Note: the PDK is modified. The flow below ran on ASAP7 with modified .lib files, in which the cells' delays, pin capacitances and power were randomly rescaled. The results are therefore not those of the original ASAP7. The other PDK files (.lef, .gds, wire RC) are unchanged.

`config.mk`:
```
export PLATFORM = asap7
export DESIGN_NAME = io_read_fifo_port
export DESIGN_NICKNAME = d
export VERILOG_FILES = /design/src/rtl/io_read_fifo_port.sv
export SDC_FILE = /design/constraint.sdc
export NUM_CORES = 1
export LEC_CHECK = 0
export BC_NLDM_LIB_FILES = /design/modified/asap7sc7p5t_AO_RVT_FF_nldm_211120.lib /design/modified/asap7sc7p5t_INVBUF_RVT_FF_nldm_220122.lib /design/modified/asap7sc7p5t_OA_RVT_FF_nldm_211120.lib /design/modified/asap7sc7p5t_SIMPLE_RVT_FF_nldm_211120.lib /design/modified/asap7sc7p5t_SEQ_RVT_FF_nldm_220123.lib
export BUFFER_PORTS_ARGS = -buffer_cell BUFx2_ASAP7_75t_R
export CAP_MARGIN = 20
export CORE_MARGIN = 1.2
export CORE_UTILIZATION = 60
export CORNER = BC
export CTS_CLUSTER_DIAMETER = 40
export DETAILED_ROUTE_END_ITERATION = 10
export PLACE_DENSITY_LB_ADDON = 0.3
export SKIP_CTS_REPAIR_TIMING = 1
export SLEW_MARGIN = 30
export SYNTH_ARGS = -nofsm -noshare
export SYNTH_HDL_FRONTEND = slang
export SYNTH_SLANG_ARGS = --single-unit
```
`constraint.sdc`:
```
# times in ps, capacitances in fF
create_clock -name clock -period 145 [get_ports clock]
set_input_delay 29 -clock clock [delete_from_list [all_inputs] [get_ports clock]]
set_output_delay 29 -clock clock [all_outputs]
set_load 3 [all_outputs]
```
`src/rtl/io_read_fifo_port.sv`:
```
// Read-side I/O port: a small FIFO filled by an external producer and drained by CPU IN cycles.
// Optional registered interrupt output enabled by defining IO_READ_FIFO_IRQ_EN.
module io_read_fifo_port #(
    parameter int unsigned  N           = 8,
    parameter int unsigned  DEPTH       = 4,
    parameter logic [N-1:0] EMPTY_VALUE = N'(8'hFF)
) (
    input  logic         clock,
    input  logic         reset,
    input  logic         ext_strobe,
    input  logic [N-1:0] ext_data,
    output logic         ext_ready,
    input  logic         cpu_rd,
    input  logic         cpu_sel,
    output logic [N-1:0] cpu_data
`ifdef IO_READ_FIFO_IRQ_EN
    ,
    output logic         irq
`endif
);

    localparam int unsigned  AW         = (DEPTH > 1) ? $clog2(DEPTH) : 1;
    localparam logic [AW:0]  FULL_COUNT = (AW + 1)'(DEPTH);
    localparam logic [AW:0]  COUNT_ONE  = (AW + 1)'(1);
    localparam logic [AW-1:0] PTR_ONE   = AW'(1);

    logic [N-1:0]  r_mem [DEPTH];
    logic [AW-1:0] r_wr_ptr;
    logic [AW-1:0] r_rd_ptr;
    logic [AW:0]   r_count;
    logic          r_overrun;
    logic [N-1:0]  r_cpu_data;
    logic          r_rd_active;
    logic          r_sel_q;
    logic          r_rd_nonempty;
    logic          r_strobe_prev;
    logic          r_rd_prev;

    logic          w_push_ev;
    logic          w_rd_rise;
    logic          w_rd_fall;
    logic          w_full;
    logic          w_empty;
    logic          w_do_push;
    logic          w_do_pop;
    logic          w_overrun_ev;
    logic [AW:0]   w_count_next;
    logic [N-1:0]  w_status;

    assign w_push_ev    = ext_strobe & ~r_strobe_prev;
    assign w_rd_rise    = cpu_rd & ~r_rd_prev;
    assign w_rd_fall    = ~cpu_rd & r_rd_prev & r_rd_active;
    assign w_full       = (r_count == FULL_COUNT);
    assign w_empty      = (r_count == '0);
    // Full is judged on the pre-pop count, so a push into a full FIFO is lost even if a pop coincides.
    assign w_do_push    = w_push_ev & ~w_full;
    assign w_overrun_ev = w_push_ev & w_full;
    assign w_do_pop     = w_rd_fall & ~r_sel_q & r_rd_nonempty;

    assign ext_ready = ~w_full;
    assign cpu_data  = r_cpu_data;

    always_comb begin
        w_count_next = r_count;
        if (w_do_push && !w_do_pop) begin
            w_count_next = r_count + COUNT_ONE;
        end else if (!w_do_push && w_do_pop) begin
            w_count_next = r_count - COUNT_ONE;
        end
    end

    always_comb begin
        w_status    = '0;
        w_status[0] = ~w_empty;
        w_status[1] = w_full;
        w_status[2] = r_overrun;
    end

`ifdef IO_READ_FIFO_IRQ_EN
    logic w_rd_active_next;
    logic r_irq;

    assign w_rd_active_next = w_rd_rise ? 1'b1 : (w_rd_fall ? 1'b0 : r_rd_active);
    assign irq              = r_irq;
`endif

    always_ff @(posedge clock) begin
        if (w_do_push) begin
            r_mem[r_wr_ptr] <= ext_data;
        end
    end

    always_ff @(posedge clock) begin
        if (reset) begin
            r_wr_ptr      <= '0;
            r_rd_ptr      <= '0;
            r_count       <= '0;
            r_overrun     <= 1'b0;
            r_cpu_data    <= '0;
            r_rd_active   <= 1'b0;
            r_sel_q       <= 1'b0;
            r_rd_nonempty <= 1'b0;
            // Held-high strobes across reset release must not look like fresh edges.
            r_strobe_prev <= 1'b1;
            r_rd_prev     <= 1'b1;
`ifdef IO_READ_FIFO_IRQ_EN
            r_irq         <= 1'b0;
`endif
        end else begin
            r_strobe_prev <= ext_strobe;
            r_rd_prev     <= cpu_rd;
            r_count       <= w_count_next;
            if (w_do_push) begin
                r_wr_ptr <= r_wr_ptr + PTR_ONE;
            end
            if (w_do_pop) begin
                r_rd_ptr <= r_rd_ptr + PTR_ONE;
            end
            if (w_overrun_ev) begin
                r_overrun <= 1'b1;
            end else if (w_rd_fall && r_sel_q) begin
                r_overrun <= 1'b0;
            end
            if (w_rd_rise) begin
                r_rd_active   <= 1'b1;
                r_sel_q       <= cpu_sel;
                r_rd_nonempty <= ~w_empty;
                if (cpu_sel) begin
                    r_cpu_data <= w_status;
                end else if (w_empty) begin
                    r_cpu_data <= EMPTY_VALUE;
                end else begin
                    r_cpu_data <= r_mem[r_rd_ptr];
                end
            end else if (w_rd_fall) begin
                r_rd_active <= 1'b0;
            end
`ifdef IO_READ_FIFO_IRQ_EN
            r_irq <= (w_count_next != '0) & ~w_rd_active_next;
`endif
        end
    end

endmodule

```
`asap7_excerpts/config.mk`:
```
# Some lines of asap7/config.mk
# A value set with ?= is a default, which the design's own settings replace.
export DONT_USE_CELLS          = *x1p*_ASAP7* *xp*_ASAP7*
export DONT_USE_CELLS          += SDF* ICG*
export IO_PLACER_H             ?= M4
export IO_PLACER_V             ?= M5
export MIN_ROUTING_LAYER       ?= M2
export MIN_CLK_ROUTING_LAYER   ?= M4
export MAX_ROUTING_LAYER       ?= M7
```
`asap7_excerpts/tech.lef`:
```
# Some lines of asap7/lef/asap7_tech_1x_201209.lef
LAYER M1
  TYPE ROUTING ;
  DIRECTION VERTICAL ;
  PITCH 0.036 ;
  WIDTH 0.018 ;
END M1
LAYER M2
  TYPE ROUTING ;
  DIRECTION HORIZONTAL ;
  WIDTH 0.018 ;
  PITCH 0.045 0.036 ;
END M2
LAYER M3
  TYPE ROUTING ;
  DIRECTION VERTICAL ;
  PITCH 0.036 ;
  WIDTH 0.018 ;
END M3
LAYER M4
  TYPE ROUTING ;
  DIRECTION HORIZONTAL ;
  PITCH 0.048 ;
  WIDTH 0.024 ;
END M4
LAYER M5
  TYPE ROUTING ;
  DIRECTION VERTICAL ;
  PITCH 0.048 ;
  WIDTH 0.024 ;
END M5
LAYER M6
  TYPE ROUTING ;
  DIRECTION HORIZONTAL ;
  PITCH 0.064 ;
  WIDTH 0.032 ;
END M6
LAYER M7
  TYPE ROUTING ;
  DIRECTION VERTICAL ;
  PITCH 0.064 ;
  WIDTH 0.032 ;
  TYPE ROUTING ;
  DIRECTION VERTICAL ;
END M7
# Some lines of asap7/lef/asap7sc7p5t_28_R_1x_220121a.lef
SITE asap7sc7p5t
  CLASS CORE ;
  SIZE 0.054 BY 0.270 ;
END asap7sc7p5t
```
`asap7_excerpts/setRC.tcl`:
```
# Some lines of asap7/setRC.tcl
# kohm/um and fF/um, for estimates until the routed wires are extracted.
set_layer_rc -layer M2 -resistance 4.62311E-02 -capacitance 1.84542E-01
set_layer_rc -layer M3 -resistance 3.63251E-02 -capacitance 1.53955E-01
set_layer_rc -layer M4 -resistance 2.03083E-02 -capacitance 1.89434E-01
set_layer_rc -layer M5 -resistance 1.93005E-02 -capacitance 1.71593E-01
set_layer_rc -layer M6 -resistance 1.18619E-02 -capacitance 1.76146E-01
set_layer_rc -layer M7 -resistance 1.25311E-02 -capacitance 1.47030E-01
set_wire_rc -signal -resistance 3.23151E-02 -capacitance 1.73323E-01
set_wire_rc -clock -resistance 5.13971E-02 -capacitance 1.44549E-01
```
`asap7_excerpts/modified/cells.lib`:
```
/* modified .lib: these are not the original PDK's values */
/* An excerpt, not the whole library; the values are the modified ones that the flow read. Cells:
   for some kinds of gate, the type with the most total area after synthesis of run 1. It also
   covers part of the worst setup path after synthesis of run 1. Delay tables are given for some
   arcs of that path, cut to the rows and columns near its slews and loads. Where several tables fit
   an arc's edges, the slowest sets its delay; tables that set no delay on this path are left out.
   The other tables are samples, cut to their first index points. Units and nominal conditions, the
   same in each file, are given once. Other cells, attributes and tables are omitted. */
/* /design/modified/asap7sc7p5t_AO_RVT_FF_nldm_211120.lib (modified) */
library (asap7sc7p5t_AO_RVT_FF_nldm_211120) {
  delay_model : table_lookup;
  capacitive_load_unit (1,ff);
  leakage_power_unit : "1pW";
  time_unit : "1ps";
  voltage_unit : "1V";
  nom_voltage : 0.77;
  lu_table_template (delay_template_7x7_x1) {
    variable_1 : input_net_transition;
    variable_2 : total_output_net_capacitance;
  }
  power_lut_template (power_template_7x7_x1) {
    variable_1 : input_transition_time;
    variable_2 : total_output_net_capacitance;
  }
  cell (AO211x2_ASAP7_75t_R) {
    area : 0.23328;
    pin (Y) {
      direction : output;
      function : "(A1 * A2) + (B) + (C)";
      timing () {
        related_pin : "B";
        timing_sense : positive_unate;
        timing_type : combinational;
        when : "(A1 * !A2 * !C)";
        cell_rise (delay_template_7x7_x1) {
          index_1 ("5, 10, 20, 40");
          index_2 ("1.44, 2.88, 5.76");
          values ( \
            "17.0122, 19.5143, 23.7852", \
            "18.3921, 20.889, 25.1497", \
            "21.4301, 23.9145, 28.1748", \
            "26.36, 28.9327, 33.225" \
          );
        }
      }
    }
    pin (A1) {
      direction : input;
      capacitance : 0.819213;
    }
    pin (A2) {
      direction : input;
      capacitance : 0.776281;
    }
    pin (B) {
      direction : input;
      capacitance : 0.741103;
    }
    pin (C) {
      direction : input;
      capacitance : 0.774133;
    }
  }
  cell (AO21x1_ASAP7_75t_R) {
    area : 0.08748;
    leakage_power () {
      value : 68.0725;
    }
    pin (Y) {
      direction : output;
      function : "(A1 * A2) + (B)";
      internal_power () {
        related_pin : "B";
        when : "(!A1 * !A2)";
        rise_power (power_template_7x7_x1) {
          index_1 ("5, 10");
          index_2 ("0.72, 1.44");
          values ( \
            "0.0834572, 0.0873834", \
            "0.0794499, 0.0826807" \
          );
        }
      }
    }
    pin (A1) {
      direction : input;
      capacitance : 0.508407;
    }
    pin (A2) {
      direction : input;
      capacitance : 0.520022;
    }
    pin (B) {
      direction : input;
      capacitance : 0.52026;
    }
  }
}
/* /design/modified/asap7sc7p5t_INVBUF_RVT_FF_nldm_220122.lib (modified) */
library (asap7sc7p5t_INVBUF_RVT_FF_nldm_211120) {
  lu_table_template (delay_template_7x7_x1) {
    variable_1 : input_net_transition;
    variable_2 : total_output_net_capacitance;
  }
  cell (BUFx2_ASAP7_75t_R) {
    area : 0.0729;
    leakage_power () {
      value : 44.3591;
    }
    pin (Y) {
      direction : output;
      function : "A";
    }
    pin (A) {
      direction : input;
      capacitance : 0.55396;
    }
  }
  cell (BUFx6f_ASAP7_75t_R) {
    area : 0.1458;
    pin (Y) {
      direction : output;
      function : "A";
      timing () {
        related_pin : "A";
        timing_sense : positive_unate;
        timing_type : combinational;
        cell_rise (delay_template_7x7_x1) {
          index_1 ("5, 10, 20");
          index_2 ("5.76, 11.52");
          values ( \
            "9.65873, 11.8619", \
            "10.834, 13.018", \
            "12.7501, 14.9435" \
          );
        }
      }
    }
    pin (A) {
      direction : input;
      capacitance : 1.27983;
    }
  }
  cell (INVx1_ASAP7_75t_R) {
    area : 0.04374;
    leakage_power () {
      value : 22.8313;
    }
    pin (Y) {
      direction : output;
      function : "!A";
      timing () {
        related_pin : "A";
        timing_sense : negative_unate;
        timing_type : combinational;
        cell_rise (delay_template_7x7_x1) {
          index_1 ("5, 10");
          index_2 ("0.72, 1.44, 2.88");
          values ( \
            "3.14032, 4.33438, 6.67255", \
            "4.03397, 5.35117, 7.6788" \
          );
        }
      }
    }
    pin (A) {
      direction : input;
      capacitance : 0.635856;
    }
  }
}
/* /design/modified/asap7sc7p5t_OA_RVT_FF_nldm_211120.lib (modified) */
library (asap7sc7p5t_OA_RVT_FF_nldm_211120) {
  lu_table_template (delay_template_7x7_x1) {
    variable_1 : input_net_transition;
    variable_2 : total_output_net_capacitance;
  }
  cell (OA211x2_ASAP7_75t_R) {
    area : 0.11664;
    leakage_power () {
      value : 56.0337;
    }
    pin (Y) {
      direction : output;
      function : "(A1 * B * C) + (A2 * B * C)";
      timing () {
        related_pin : "B";
        timing_sense : positive_unate;
        timing_type : combinational;
        when : "(A1 * !A2 * C)";
        cell_rise (delay_template_7x7_x1) {
          index_1 ("5, 10, 20");
          index_2 ("1.44, 2.88, 5.76");
          values ( \
            "12.3909, 14.1726, 17.1341", \
            "13.0229, 14.8041, 17.7669", \
            "14.3467, 16.1281, 19.0885" \
          );
        }
      }
    }
    pin (A1) {
      direction : input;
      capacitance : 0.395051;
    }
    pin (A2) {
      direction : input;
      capacitance : 0.416406;
    }
    pin (B) {
      direction : input;
      capacitance : 0.319022;
    }
    pin (C) {
      direction : input;
      capacitance : 0.326501;
    }
  }
}
/* /design/modified/asap7sc7p5t_SIMPLE_RVT_FF_nldm_211120.lib (modified) */
library (asap7sc7p5t_SIMPLE_RVT_FF_nldm_250407) {
  lu_table_template (delay_template_7x7) {
    variable_1 : input_net_transition;
    variable_2 : total_output_net_capacitance;
  }
  power_lut_template (power_template_7x7) {
    variable_1 : input_transition_time;
    variable_2 : total_output_net_capacitance;
  }
  cell (AND3x1_ASAP7_75t_R) {
    area : 0.08748;
    pin (Y) {
      direction : output;
      function : "(A * B * C)";
      timing () {
        related_pin : "B";
        timing_sense : positive_unate;
        timing_type : combinational;
        cell_rise (delay_template_7x7) {
          index_1 ("5, 10, 20");
          index_2 ("1.44, 2.88");
          values ( \
            "19.7645, 24.3024", \
            "20.7219, 25.2643", \
            "22.6345, 27.1861" \
          );
        }
      }
    }
    pin (A) {
      direction : input;
      capacitance : 0.503058;
    }
    pin (B) {
      direction : input;
      capacitance : 0.471584;
    }
    pin (C) {
      direction : input;
      capacitance : 0.496971;
    }
  }
  cell (AND4x1_ASAP7_75t_R) {
    area : 0.10206;
    cell_leakage_power : 37.7264;
    leakage_power () {
      value : 37.7264;
    }
    pin (Y) {
      direction : output;
      function : "(A * B * C * D)";
    }
    pin (A) {
      direction : input;
      capacitance : 0.506344;
    }
    pin (B) {
      direction : input;
      capacitance : 0.472671;
    }
    pin (C) {
      direction : input;
      capacitance : 0.471325;
    }
    pin (D) {
      direction : input;
      capacitance : 0.485143;
    }
  }
  cell (MAJx2_ASAP7_75t_R) {
    area : 0.13122;
    cell_leakage_power : 104.583;
    leakage_power () {
      value : 104.583;
    }
    pin (Y) {
      direction : output;
      function : "(A * B) + (A * C) + (B * C)";
      timing () {
        related_pin : "A";
        timing_sense : positive_unate;
        timing_type : combinational;
        cell_rise (delay_template_7x7) {
          index_1 ("5, 10");
          index_2 ("1.44, 2.88, 5.76");
          values ( \
            "18.0855, 20.8835, 25.6702", \
            "19.6573, 22.451, 27.226" \
          );
        }
      }
    }
    pin (A) {
      direction : input;
      capacitance : 0.627085;
    }
    pin (B) {
      direction : input;
      capacitance : 1.18816;
    }
    pin (C) {
      direction : input;
      capacitance : 1.02321;
    }
  }
  cell (NAND2x1_ASAP7_75t_R) {
    area : 0.08748;
    cell_leakage_power : 33.5905;
    leakage_power () {
      value : 33.5905;
    }
    pin (Y) {
      direction : output;
      function : "(!A) + (!B)";
      timing () {
        related_pin : "A";
        timing_sense : negative_unate;
        timing_type : combinational;
        cell_rise (delay_template_7x7) {
          index_1 ("5, 10, 20");
          index_2 ("0.72, 1.44, 2.88");
          values ( \
            "5.73866, 7.22033, 10.1005", \
            "6.95155, 8.44207, 11.3418", \
            "9.09778, 10.8713, 13.8854" \
          );
        }
      }
    }
    pin (A) {
      direction : input;
      capacitance : 0.949502;
    }
    pin (B) {
      direction : input;
      capacitance : 0.950884;
    }
  }
  cell (NOR2x1_ASAP7_75t_R) {
    area : 0.08748;
    cell_leakage_power : 22.4777;
    leakage_power () {
      value : 22.4777;
    }
    pin (Y) {
      direction : output;
      function : "(!A * !B)";
      timing () {
        related_pin : "A";
        timing_sense : negative_unate;
        timing_type : combinational;
        cell_rise (delay_template_7x7) {
          index_1 ("5, 10");
          index_2 ("0.72, 1.44, 2.88");
          values ( \
            "3.91273, 5.00209, 7.13275", \
            "4.61554, 5.73967, 7.88099" \
          );
        }
      }
      internal_power () {
        related_pin : "B";
        rise_power (power_template_7x7) {
          index_1 ("5, 10");
          index_2 ("0.72, 1.44, 2.88");
          values ( \
            "0.501188, 0.512771, 0.522086", \
            "0.488311, 0.497916, 0.510574" \
          );
        }
      }
    }
    pin (A) {
      direction : input;
      capacitance : 0.936918;
    }
    pin (B) {
      direction : input;
      capacitance : 0.949603;
    }
  }
  cell (OR3x1_ASAP7_75t_R) {
    area : 0.08748;
    cell_leakage_power : 55.3331;
    leakage_power () {
      value : 55.3331;
    }
    pin (Y) {
      direction : output;
      function : "(A) + (B) + (C)";
    }
    pin (A) {
      direction : input;
      capacitance : 0.562178;
    }
    pin (B) {
      direction : input;
      capacitance : 0.527341;
    }
    pin (C) {
      direction : input;
      capacitance : 0.55579;
    }
  }
  cell (OR5x1_ASAP7_75t_R) {
    area : 0.11664;
    pin (Y) {
      direction : output;
      function : "(A) + (B) + (C) + (D) + (E)";
      timing () {
        related_pin : "A";
        timing_sense : positive_unate;
        timing_type : combinational;
        cell_rise (delay_template_7x7) {
          index_1 ("20, 40");
          index_2 ("0.72, 1.44");
          values ( \
            "10.5297, 11.9524", \
            "12.6578, 14.108" \
          );
        }
      }
    }
    pin (A) {
      direction : input;
      capacitance : 0.487912;
    }
    pin (B) {
      direction : input;
      capacitance : 0.449331;
    }
    pin (C) {
      direction : input;
      capacitance : 0.447608;
    }
    pin (D) {
      direction : input;
      capacitance : 0.447957;
    }
    pin (E) {
      direction : input;
      capacitance : 0.483018;
    }
  }
  cell (XNOR2x2_ASAP7_75t_R) {
    area : 0.16038;
    cell_leakage_power : 95.7063;
    leakage_power () {
      value : 95.7063;
    }
    pin (Y) {
      direction : output;
      function : "(A * B) + (!A * !B)";
      timing () {
        related_pin : "A";
        timing_sense : non_unate;
        timing_type : combinational;
        cell_rise (delay_template_7x7) {
          index_1 ("5, 10");
          index_2 ("1.44, 2.88, 5.76");
          values ( \
            "19.6985, 21.8526, 25.7198", \
            "20.7962, 22.9553, 26.8187" \
          );
        }
      }
    }
    pin (A) {
      direction : input;
      capacitance : 0.974016;
    }
    pin (B) {
      direction : input;
      capacitance : 0.912906;
    }
  }
}
/* /design/modified/asap7sc7p5t_SEQ_RVT_FF_nldm_220123.lib (modified) */
library (asap7sc7p5t_SEQ_RVT_FF_nldm_220123) {
  lu_table_template (delay_template_7x7) {
    variable_1 : input_net_transition;
    variable_2 : total_output_net_capacitance;
  }
  power_lut_template (passive_power_template_7x1) {
    variable_1 : input_transition_time;
  }
  cell (DFFHQNx1_ASAP7_75t_R) {
    area : 0.2916;
    leakage_power () {
      value : 122.065;
    }
    pin (QN) {
      direction : output;
      function : "IQN";
      timing () {
        related_pin : "CLK";
        timing_sense : non_unate;
        timing_type : rising_edge;
        cell_rise (delay_template_7x7) {
          index_1 ("5, 10, 20");
          index_2 ("2.88, 5.76");
          values ( \
            "42.5329, 51.6495", \
            "44.0722, 53.2093", \
            "46.6707, 55.7888" \
          );
        }
      }
    }
    pin (CLK) {
      direction : input;
      capacitance : 0.370627;
      internal_power () {
        when : "(!D * !QN)";
        fall_power (passive_power_template_7x1) {
          index_1 ("5, 10");
          values ( \
            "0.627747, 0.62268" \
          );
        }
      }
    }
    pin (D) {
      direction : input;
      capacitance : 0.441158;
    }
    ff (IQN,IQNN) {
      clocked_on : "CLK";
      next_state : "!D";
    }
  }
}
```
Results with the modified .lib:
# The excerpt's cells in the synthesized netlist of run 1
# synth_cells_by_type
cell	n	area_um2
DFFHQNx1	55	16.038
AO21x1	28	2.449
NOR2x1	28	2.449
OA211x2	18	2.100
INVx1	36	1.575
NAND2x1	18	1.575
BUFx2	18	1.312
AND4x1	10	1.021
AND3x1	9	0.787
BUFx6f	5	0.729
OR3x1	6	0.525
XNOR2x2	3	0.481
AO211x2	1	0.233
OR5x1	2	0.233
MAJx2	1	0.131
other types (18)	45	5.657
total	283	37.296

# Cell delays on the worst setup path before layout of run 1
# No wires, ideal clock.
# synth_launch
kind	register to register
launch_clk_at_ps	0.0
# synth_path_arcs
cell	pins	edges	input_slew_ps	load_fF	cell_delay_ps
DFFHQNx1	CLK->QN	rise->rise	0.0	3.64	43.4
OR5x1	A->Y	rise->rise	30.1	1.28	12.7
BUFx6f	A->Y	rise->rise	7.3	8.25	11.2
AND3x1	B->Y	rise->rise	8.7	1.75	21.4
AO211x2	B->Y	rise->rise	15.3	0.32	18.1
OA211x2	B->Y	rise->rise	6.2	0.67	11.6
BUFx3	A->Y	rise->rise	5.1	0.44	7.8
# synth_path_end
arrival_time_ps	126.2
required_ps	130.3
setup_slack_ps	4.1

Results with the modified .lib:
==> key figures, run 1 <==
Synthesis
  – Share of the yosys chip area belonging to registers: 0.430
  – Most frequently used flop master after synthesis: DFFHQNx1
  – Number of instances in the synthesized netlist: 283
  – Complex-gate fraction of the synthesized area: 0.209
  – Xor/xnor cell area share of the yosys netlist: 0.0172
  – Largest family of logic cells by synthesized area: simple AND/OR/NAND/NOR gates
  – Post-synthesis adder-cell area fraction: 0.00352
  – Syn_nets: 296
  – Number of different library cells in the post-synthesis netlist: 33
  – Simple-gate area share of the yosys netlist: 0.220
  – Yosys warns: 1
  – Ys async rst share: 0
  – Syn Area/Cell: 0.132 um^2
  – Post-synthesis register bit count: 55
  – Area of the mapped netlist: 37.3 um^2

Power
  – Internal power contribution: 0.750 mW
  – Sequential share of power: 0.617
  – Share of power burned in combinational logic: 0.173
  – Worst voltage drop across the vdd grid: 0.00501 V
  – Clock Power Share: 0.211
  – Pwr Density: 25,100 nW/um^2
  – Cell leakage power: 17.5 nW
  – Sw Share: 0.259
  – Net Switching: 0.262 mW

GRT
  – Most used routing layer: M2
  – M2 Resource Use GR: 0.155
  – Total routing usage reported by global routing: 0.0671
  – Vias in the first global route: 2,158
  – GR Layer Usage M3: 0.131
  – Total congestion overflow: 0
  – Maximum number of pins on one net before global-route repair: 25
  – Routing usage on M4: 0.0223
  – Wire length of the first global-routing pass: 942 um

Drt
  – Final antenna-violating net count: 0
  – Via density per instance: 6.43
  – Number of remaining DRC errors: 0
  – Overall via count from detail_route: 2,323
  – Number of design-rule violations left by the first detailed-router iteration: 54
  – M4 routed wirelength: 42 um
  – Post-DR wirelength/cell: 1.60 um
  – Pre-antenna DRT Iters: 4
  – Detail Route M3 WL: 272 um
  – Total wire length: 578 um
  – M2 Wirelength: 252 um

Die
  – Horizontal die dimension: 10.3 um
  – Row count: 28
  – I/O pin total: 22
  – Die Outline Area: 106 um^2
  – Starting density of the core: 0.630
  – Floorplan Core Area: 59.2 um^2
  – Height of the die: 10.3 um

Finish
  – Final core utilization: 0.682
  – Number of antenna repair diodes: 0
  – Non-filler instance count after layout: 361
  – Filler Cell Count: 317
  – Proportion of layout cells with a drive suffix above 1: 0.302
  – Area Overhead vs Synth: 8.25%
  – Nets: 317

Setup path
  – Critical R2R Launch: r_count[0]
  – Highest net fanout along the worst path: 4
  – Worst Setup Path Type: reg -> out
  – Data required time of the critical path: 116 ps
  – Arr. time, crit path: 111 ps
  – Reg-to-reg critical path endpoint: cpu_data[4]
  – Kind of cell with the highest combined delay on the critical path: flip-flops
  – Max stage delay cell, worst path: DFFHQNx1
  – Cell-by-cell trace of the critical path: NAND2x2 -> NOR2x1 -> INVx1 -> BUFx3
  – Setup crit end kind: output port
  – Setup slack on the worst flop-to-flop path: 9 ps
  – Largest stage delay, worst path: 48 ps
  – Depth of the worst register-to-register path: 5
  – Launching element type of the critical path: flip-flop
  – Number of buffers and inverters on the critical path: 2

Worst hold path
  – Min-delay src: reset
  – Hold worst-path end: r_overrun
  – Worst hold path stage count: 2
  – Class of the tightest hold or removal check: in -> reg

Clock tree
  – Root Buffer: BUFx2
  – CTS max path bufs: 2
  – Clock tree from TritonCTS: done
  – Clock-pin slew of the registers on the worst-case setup and hold paths: 20 ps
  – Depth of the CTS H-tree: 2
  – Total clock buffers created by CTS: 5
  – Source-to-sink clock delay at the later pin of the worst-skew pair: 29 ps
  – Count of clock tree sinks: 55

Timing
  – Post-Route Skew: 2.62 ps
  – Post-route setup slack: 5.27 ps
  – Achievable clock frequency: 7160 MHz
  – Final hold violation count: 0
  – Final TNS setup: 0 ps
  – # setup viols final: 0
  – Unrepaired setup endpoints after global routing: no
  – Final Slew Violations: 0
  – Fraction of the cycle the final worst path needs: 0.964
  – Slew at the pin closest to its max-slew limit: 33.9 ps
  – Worst slew margin relative to its limit: 0.894
  – Fin crit period: 140 ps

Place
  – Instance count after placement with tap cells included: 352
  – Half-perimeter wire length after placement: 416 um
  – Final weighted congestion in routability-driven placement: 0.578
  – Setup slack at placement: 6.82 ps
  – Buffers added on ports: 21

Flow run
  – Count of maximum capacitance violations: 0

Status
  – Outcome: completed
==> per-stage QoR <==
step	hold slack, ps	power (mW)	instance area (um^2)
after CTS	2.67	1.01	40.3
after global placement	36.1	0.814	39.4
after floorplan	22.7	0.789	37.3
after global routing	1.32	1.04	40.4
after detailed placement	35.8	0.817	39.4
final	2.91	1.01	40.4
==> flip-flops by register name, summed over array words and instances, names as in the netlist, named ones only <==
register and cells:
r_mem 32, r_strobe_prev 1, r_rd_active 1, r_sel_q 1, r_rd_ptr 2, cpu_data 8, r_overrun 1, r_rd_nonempty 1
r_rd_prev 1, r_wr_ptr 2, r_count 3
==> layer usage <==
| metal | up-vias | share of wire |
|---|---|---|
| M1 | 985 | - |
| M2 | 1249 | 0.44 |
| M3 | 80 | 0.47 |
| M4 | 9 | 0.073 |
| M5 | 0 | 0.017 |
| M6 | 0 | 0 |
| M7 | - | 0 |
==> power groups by stage <==
stage | Sequential (mW) | Combinational (mW) | Clock (mW)
CTS | 0.625 | 0.174 | 0.215
global route | 0.628 | 0.187 | 0.229
detailed placement | 0.644 | 0.173 | 0
global placement | 0.643 | 0.171 | 0
finish | 0.624 | 0.175 | 0.213
floorplan | 0.640 | 0.149 | 0
==> placed cells by master, fill, tap and decap left out <==
master    instances
AO32x1            6
NAND2x2           1
OA211x2          18
OA21x2            3
OR2x2             2
AO211x2           1
AND2x2            6
BUFx12            1
NAND3x1           1
AND2x4            1
NOR3x1            1
DFFHQNx1         55
AOI21x1           4
AOI22x1           1
XOR2x2            1
AO21x1           28
OR3x1             6
INVx1            36
AO22x1            1
NOR2x1           28
OAI21x1           1
NAND2x1          18
BUFx5             1
BUFx3            17
BUFx6f            4
OR5x1             2
MAJx2             1
AND4x1           10
OR4x1             3
AO21x2            6
AOI211x1          3
AND3x1            9
XNOR2x2           3
BUFx2            25
BUFx4f            1
==> cells by family (layout without fill, tap and decap cells) <==
family,Yosys count,after routing
adders and majority gates,1,1
xor gates and xnor gates,4,4
AOI/OAI and AO/OA,72,72
DFF,55,55
and+or+nand+nor,88,88
buffers and inverters,63,85
==> synthesized netlist by cell type (4+ instances only) <==
cell | instances | area [um^2]
AO21x2 | 6 | 0.612
OA211x2 | 18 | 2.10
NOR2x1 | 28 | 2.45
AO21x1 | 28 | 2.45
DFFHQNx1 | 55 | 16.0
AO32x1 | 6 | 0.700
BUFx6f | 5 | 0.729
OR3x1 | 6 | 0.525
AND3x1 | 9 | 0.787
INVx1 | 36 | 1.57
AND4x1 | 10 | 1.02
NAND2x1 | 18 | 1.57
AND2x2 | 6 | 0.525
BUFx2 | 18 | 1.31
AOI21x1 | 4 | 0.467
==> cell type report <==
cell class	count	area, um^2	area share
tap	56	1.63	0.0404
inverter	36	1.57	0.0390
clock buffer	8	0.831	0.0206
multi-input combinational	165	16.8	0.415
sequential	55	16.0	0.397
timing repair buffer	41	3.53	0.0874
==> worst max path at each step <==
stage	from	endpoint	slack, ps	depth (start not counted)
global route	r_count[1]	ext_ready	0.8	4
CTS	r_count[1]	ext_ready	4	4
global placement	r_count[1]	r_count[0]	8	5
detailed placement	r_count[1]	r_count[0]	7	5
finish	r_count[1]	ext_ready	5	4
floorplan	r_rd_prev	r_count[1]	4	6
Note: power is estimated with default switching activity, not from simulation.
==> inputs of run 2 (changes only) <==
- REMOVE_ABC_BUFFERS: default -> 1
Results with the modified .lib:
==> run 2 against run 1 <==
Cell area shrank 0.29%. Via count grew 2.6%. Wire length grew 3.1%. Hold slack gained 0.17 ps. Total power grew 1.1%. Final cell count is the same. Count of clock-buffer cells in the layout is the same. Fmax grew 0.11%. Sequential power is essentially flat. Critical path depth is the same. Sequential cell count is the same. Combinational power is essentially flat. Critical path type unchanged.
==> key figures, run 2 (synthesis results as in run 1) <==
Drt
  – Post-DR wirelength/cell: 1.65 um
  – Number of design-rule violations left by the first detailed-router iteration: 94
  – Overall via count from detail_route: 2,383
  – Via density per instance: 6.60
  – Final antenna-violating net count: 0
  – Total wire length: 596 um
  – Number of remaining DRC errors: 0
  – Pre-antenna DRT Iters: 2

Clock tree
  – Clock tree from TritonCTS: done
  – Source-to-sink clock delay at the later pin of the worst-skew pair: 30 ps
  – CTS max path bufs: 2
  – Count of clock tree sinks: 55
  – Clock-pin slew of the registers on the worst-case setup and hold paths: 20 ps
  – Depth of the CTS H-tree: 2
  – Total clock buffers created by CTS: 5
  – Root Buffer: BUFx2

Power
  – Cell leakage power: 17.3 nW
  – Sequential share of power: 0.610
  – Share of power burned in combinational logic: 0.170
  – Net Switching: 0.263 mW
  – Clock Power Share: 0.219
  – Internal power contribution: 0.760 mW
  – Pwr Density: 25,400 nW/um^2
  – Worst voltage drop across the vdd grid: 0.00638 V
  – Sw Share: 0.257

Setup path
  – Arr. time, crit path: 111 ps
  – Data required time of the critical path: 116 ps
  – Capturing instance or port of the critical path: ext_ready
  – Critical R2R Launch: r_count[0]
  – Worst Setup Path Type: reg -> out
  – Max stage delay cell, worst path: DFFHQNx1
  – Setup crit end kind: output port
  – Worst setup path startpoint: r_count[2]
  – Highest net fanout along the worst path: 4
  – Reg-to-reg critical path endpoint: cpu_data[1]
  – Depth of the worst register-to-register path: 5
  – Launching element type of the critical path: flip-flop
  – Largest stage delay, worst path: 44 ps
  – Cell-by-cell trace of the critical path: BUFx3 -> NOR2x1 -> INVx1 -> BUFx2
  – Setup slack on the worst flop-to-flop path: 10 ps

Die
  – Height of the die: 10.3 um
  – I/O pin total: 22
  – Horizontal die dimension: 10.3 um
  – Floorplan Core Area: 59.2 um^2
  – Row count: 28
  – Starting density of the core: 0.630
  – Die Outline Area: 106 um^2

Finish
  – Most common cell after layout, fill and taps aside: DFFHQNx1
  – Area Overhead vs Synth: 7.93%
  – Register ranked first by flip-flop count: r_mem
  – Register area: 16.0 um^2
  – Flip-flop count of the largest register after layout: 32
  – Proportion of layout cells with a drive suffix above 1: 0.302
  – Area occupied by multi-input gates: 16.8 um^2
  – Nets: 317
  – Most used cells in the layout excluding fill and tap cells: DFFHQNx1, INVx1, NOR2x1, AO21x1, BUFx2
  – Number of antenna repair diodes: 0
  – Final core utilization: 0.680
  – Filler Cell Count: 311
  – Non-filler instance count after layout: 361

Timing
  – Fin crit period: 140 ps
  – Unrepaired setup endpoints after global routing: no
  – Worst slack on hold paths: 3.09 ps
  – Final hold violation count: 0
  – Post-Route Skew: 3.19 ps
  – Final TNS setup: 0 ps
  – Worst slew margin relative to its limit: 0.893
  – Achievable clock frequency: 7160 MHz
  – Fraction of the cycle the final worst path needs: 0.963
  – # setup viols final: 0
  – Post-route setup slack: 5.42 ps
  – Slew at the pin closest to its max-slew limit: 34.1 ps
  – Final Slew Violations: 0

Place
  – Buffers added on ports: 21
  – Final weighted congestion in routability-driven placement: 0.561
  – Setup slack at placement: 6.60 ps
  – Half-perimeter wire length after placement: 428 um
  – Instance count after placement with tap cells included: 353

GRT
  – Maximum number of pins on one net before global-route repair: 22
  – Vias in the first global route: 2,249
  – Total congestion overflow: 0
  – Wire length of the first global-routing pass: 996 um
  – Total routing usage reported by global routing: 0.0693

Worst hold path
  – Class of the tightest hold or removal check: in -> reg

Status
  – Outcome: completed

Flow run
  – Count of maximum capacitance violations: 0
==> run 2: layout make-up <==
cell class              count  area share
repair buffers             41      0.0829
flip-flops and latches     55       0.398
well taps                  56      0.0406
clock buffers               8      0.0225
inverters                  36      0.0391
multi-input cells         165       0.417
==> run 2: power groups by stage <==
stage	clock network [mW]	registers [mW]	logic [mW]
2_1_floorplan	0	0.642	0.137
3_3_place_gp	0	0.643	0.171
3_5_place_dp	0	0.644	0.173
4_1_cts	0.228	0.625	0.174
5_1_grt	0.242	0.628	0.186
6_report	0.224	0.624	0.174
==> run 2: how the worst min path moves through the flow <==
stage / startpoint / endpoint / depth (start not counted)
after global routing: reset / r_overrun / 2
after CTS: reset / r_overrun / 2
final: reset / r_overrun / 2
after detailed placement: reset / r_overrun / 2
after global placement: reset / r_overrun / 2
after floorplan: reset / r_overrun / 1
==> run 2: critical path: cells and delay by family, from the launching register on <==
family                 cells  cell delay (ps)
flip-flops                 1               44
AND/OR/NAND/NOR            1                6
buffers and inverters      3               31
==> run 2: layer usage <==
| layer | global-route usage | wire length [um] | up-vias |
|---|---|---|---|
| M6 | 0 | 0 | 0 |
| M1 | - | - | 985 |
| M3 | 0.138 | 288 | 106 |
| M2 | 0.161 | 247 | 1279 |
| M5 | 0.0158 | 12 | 0 |
| M4 | 0.0212 | 48 | 13 |
| M7 | 0 | 0 | - |
==> run 2: through the flow <==
step | power (mW) | area, um^2
6_report | 1.02 | 40.3
5_1_grt | 1.06 | 40.3
4_1_cts | 1.03 | 40.3
3_5_place_dp | 0.816 | 39.4
3_3_place_gp | 0.814 | 39.4
2_1_floorplan | 0.779 | 34.4
==> inputs of run 3 (changes only) <==
- CAP_MARGIN: 20 -> 25
- RECOVER_POWER: default -> 25
Results with the modified .lib:
==> run 3 against run 2 <==
Non-clock buffer count stayed put. Fmax is 0.21% lower. Clock power hardly changed. Critical path type unchanged. Critical endpoint unchanged. Largest cell class unchanged.
==> key figures, run 3 (synthesis results as in run 1) <==
Drt
  – Pre-antenna DRT Iters: 3
  – Detail Route M3 WL: 287 um
  – M4 routed wirelength: 46 um
  – Post-DR wirelength/cell: 1.65 um
  – Total wire length: 597 um
  – Final antenna-violating net count: 0
  – M2 Wirelength: 250 um
  – Number of remaining DRC errors: 0
  – Via density per instance: 6.62
  – Overall via count from detail_route: 2,391
  – Number of design-rule violations left by the first detailed-router iteration: 93

Worst hold path
  – Worst hold path stage count: 2
  – Min-delay src: reset
  – Hold worst-path end: r_overrun
  – Class of the tightest hold or removal check: in -> reg

Setup path
  – Launching element type of the critical path: flip-flop
  – Reg-to-reg critical path endpoint: cpu_data[1]
  – Setup slack on the worst flop-to-flop path: 10 ps
  – Arr. time, crit path: 111 ps
  – Depth of the worst register-to-register path: 5
  – Max stage delay cell, worst path: DFFHQNx1
  – Kind of cell with the highest combined delay on the critical path: flip-flops
  – Number of buffers and inverters on the critical path: 3
  – Highest net fanout along the worst path: 4
  – Data required time of the critical path: 116 ps
  – Cell-by-cell trace of the critical path: BUFx3 -> NOR2x1 -> INVx1 -> BUFx2
  – Setup crit end kind: output port
  – Largest stage delay, worst path: 44 ps
  – Worst Setup Path Type: reg -> out
  – Critical R2R Launch: r_count[0]

Flow run
  – Count of maximum capacitance violations: 0

Finish
  – Number of antenna repair diodes: 0
  – Flip-flop count of the largest register after layout: 32
  – Non-Filler Cell Area, Final: 40.2 um^2
  – Nets: 317
  – Register area: 16.0 um^2
  – Area Overhead vs Synth: 7.82%
  – Register ranked first by flip-flop count: r_mem
  – Proportion of layout cells with a drive suffix above 1: 0.302
  – Area occupied by multi-input gates: 16.8 um^2
  – Most common cell after layout, fill and taps aside: DFFHQNx1
  – Most used cells in the layout excluding fill and tap cells: DFFHQNx1, INVx1, BUFx2, NOR2x1, AO21x1
  – Filler Cell Count: 311

Die
  – I/O pin total: 22
  – Horizontal die dimension: 10.3 um
  – Floorplan Core Area: 59.2 um^2
  – Die Outline Area: 106 um^2
  – Row count: 28
  – Height of the die: 10.3 um
  – Starting density of the core: 0.630

Place
  – Buffers added on ports: 21
  – Final weighted congestion in routability-driven placement: 0.561
  – Placed cell areas: 39.4 um^2
  – Half-perimeter wire length after placement: 428 um
  – Setup slack at placement: 6.60 ps

Status
  – Outcome: completed

Clock tree
  – Source-to-sink clock delay at the later pin of the worst-skew pair: 29 ps
  – CTS max path bufs: 2
  – Count of clock tree sinks: 55
  – Root Buffer: BUFx2
  – Clock-pin slew of the registers on the worst-case setup and hold paths: 20 ps
  – Total clock buffers created by CTS: 5
  – Clock tree from TritonCTS: done
  – Depth of the CTS H-tree: 2

Timing
  – Final hold violation count: 0
  – Post-route setup slack: 5.13 ps
  – Final Slew Violations: 0
  – Fin crit period: 140 ps
  – Unrepaired setup endpoints after global routing: no
  – Fraction of the cycle the final worst path needs: 0.965
  – Slew at the pin closest to its max-slew limit: 34.5 ps
  – Worst slack on hold paths: 3.10 ps
  – # setup viols final: 0
  – Final TNS setup: 0 ps
  – Post-Route Skew: 2.88 ps
  – Achievable clock frequency: 7150 MHz
  – Worst slew margin relative to its limit: 0.892

GRT
  – Vias in the first global route: 2,249
  – Total routing usage reported by global routing: 0.0693
  – Wire length of the first global-routing pass: 996 um
  – Total congestion overflow: 0
  – Maximum number of pins on one net before global-route repair: 22

Power
  – Pwr Density: 25,500 nW/um^2
  – Worst voltage drop across the vdd grid: 0.00643 V
  – Cell leakage power: 17.3 nW
==> run 3: changes by cell type in the layout (fill, tap and decap cells not counted) <==
cell | previous run | this run
BUFx3 | 19 | 16
BUFx2 | 27 | 30
==> run 3: final cells by class <==
cell class | count | area share
tap | 56 | 0.0406
timing repair buffer | 41 | 0.0819
sequential | 55 | 0.399
multi-input combinational | 165 | 0.417
clock buffer | 8 | 0.0225
inverter | 36 | 0.0392
==> run 3: through the flow <==
stage	power, mW	cells	util
CTS	1.03	361	0.680
global placement	0.814	353	0.665
global route	1.06	361	0.679
floorplan	0.779	256	-
detailed placement	0.816	353	0.665
finish	1.02	361	0.679
==> run 3: where the power goes <==
part / internal, mW / switching, mW / total [mW]
clock network: 0.0845 / 0.141 / 0.226
logic: 0.0949 / 0.0786 / 0.173
registers: 0.580 / 0.0442 / 0.624
==> run 3: worst max path at each step <==
stage          slack (ps)           to        from  depth (start not counted)
2_1_floorplan         -29  r_mem[1][6]  r_count[0]                          4
3_3_place_gp            9  cpu_data[6]  r_count[0]                          5
3_5_place_dp            7  cpu_data[1]  r_count[0]                          5
4_1_cts                 6    ext_ready  r_count[2]                          4
5_1_grt                 1    ext_ready  r_count[2]                          4
6_report                5    ext_ready  r_count[2]                          4
==> run 3: layer usage <==
| metal | vias to the layer above | track usage | share of wire |
|---|---|---|---|
| M7 | - | 0 | 0 |
| M6 | 0 | 0 | 0 |
| M5 | 0 | 0.0158 | 0.022 |
| M4 | 14 | 0.0212 | 0.077 |
| M3 | 109 | 0.138 | 0.48 |
| M2 | 1283 | 0.161 | 0.42 |
| M1 | 985 | - | - |
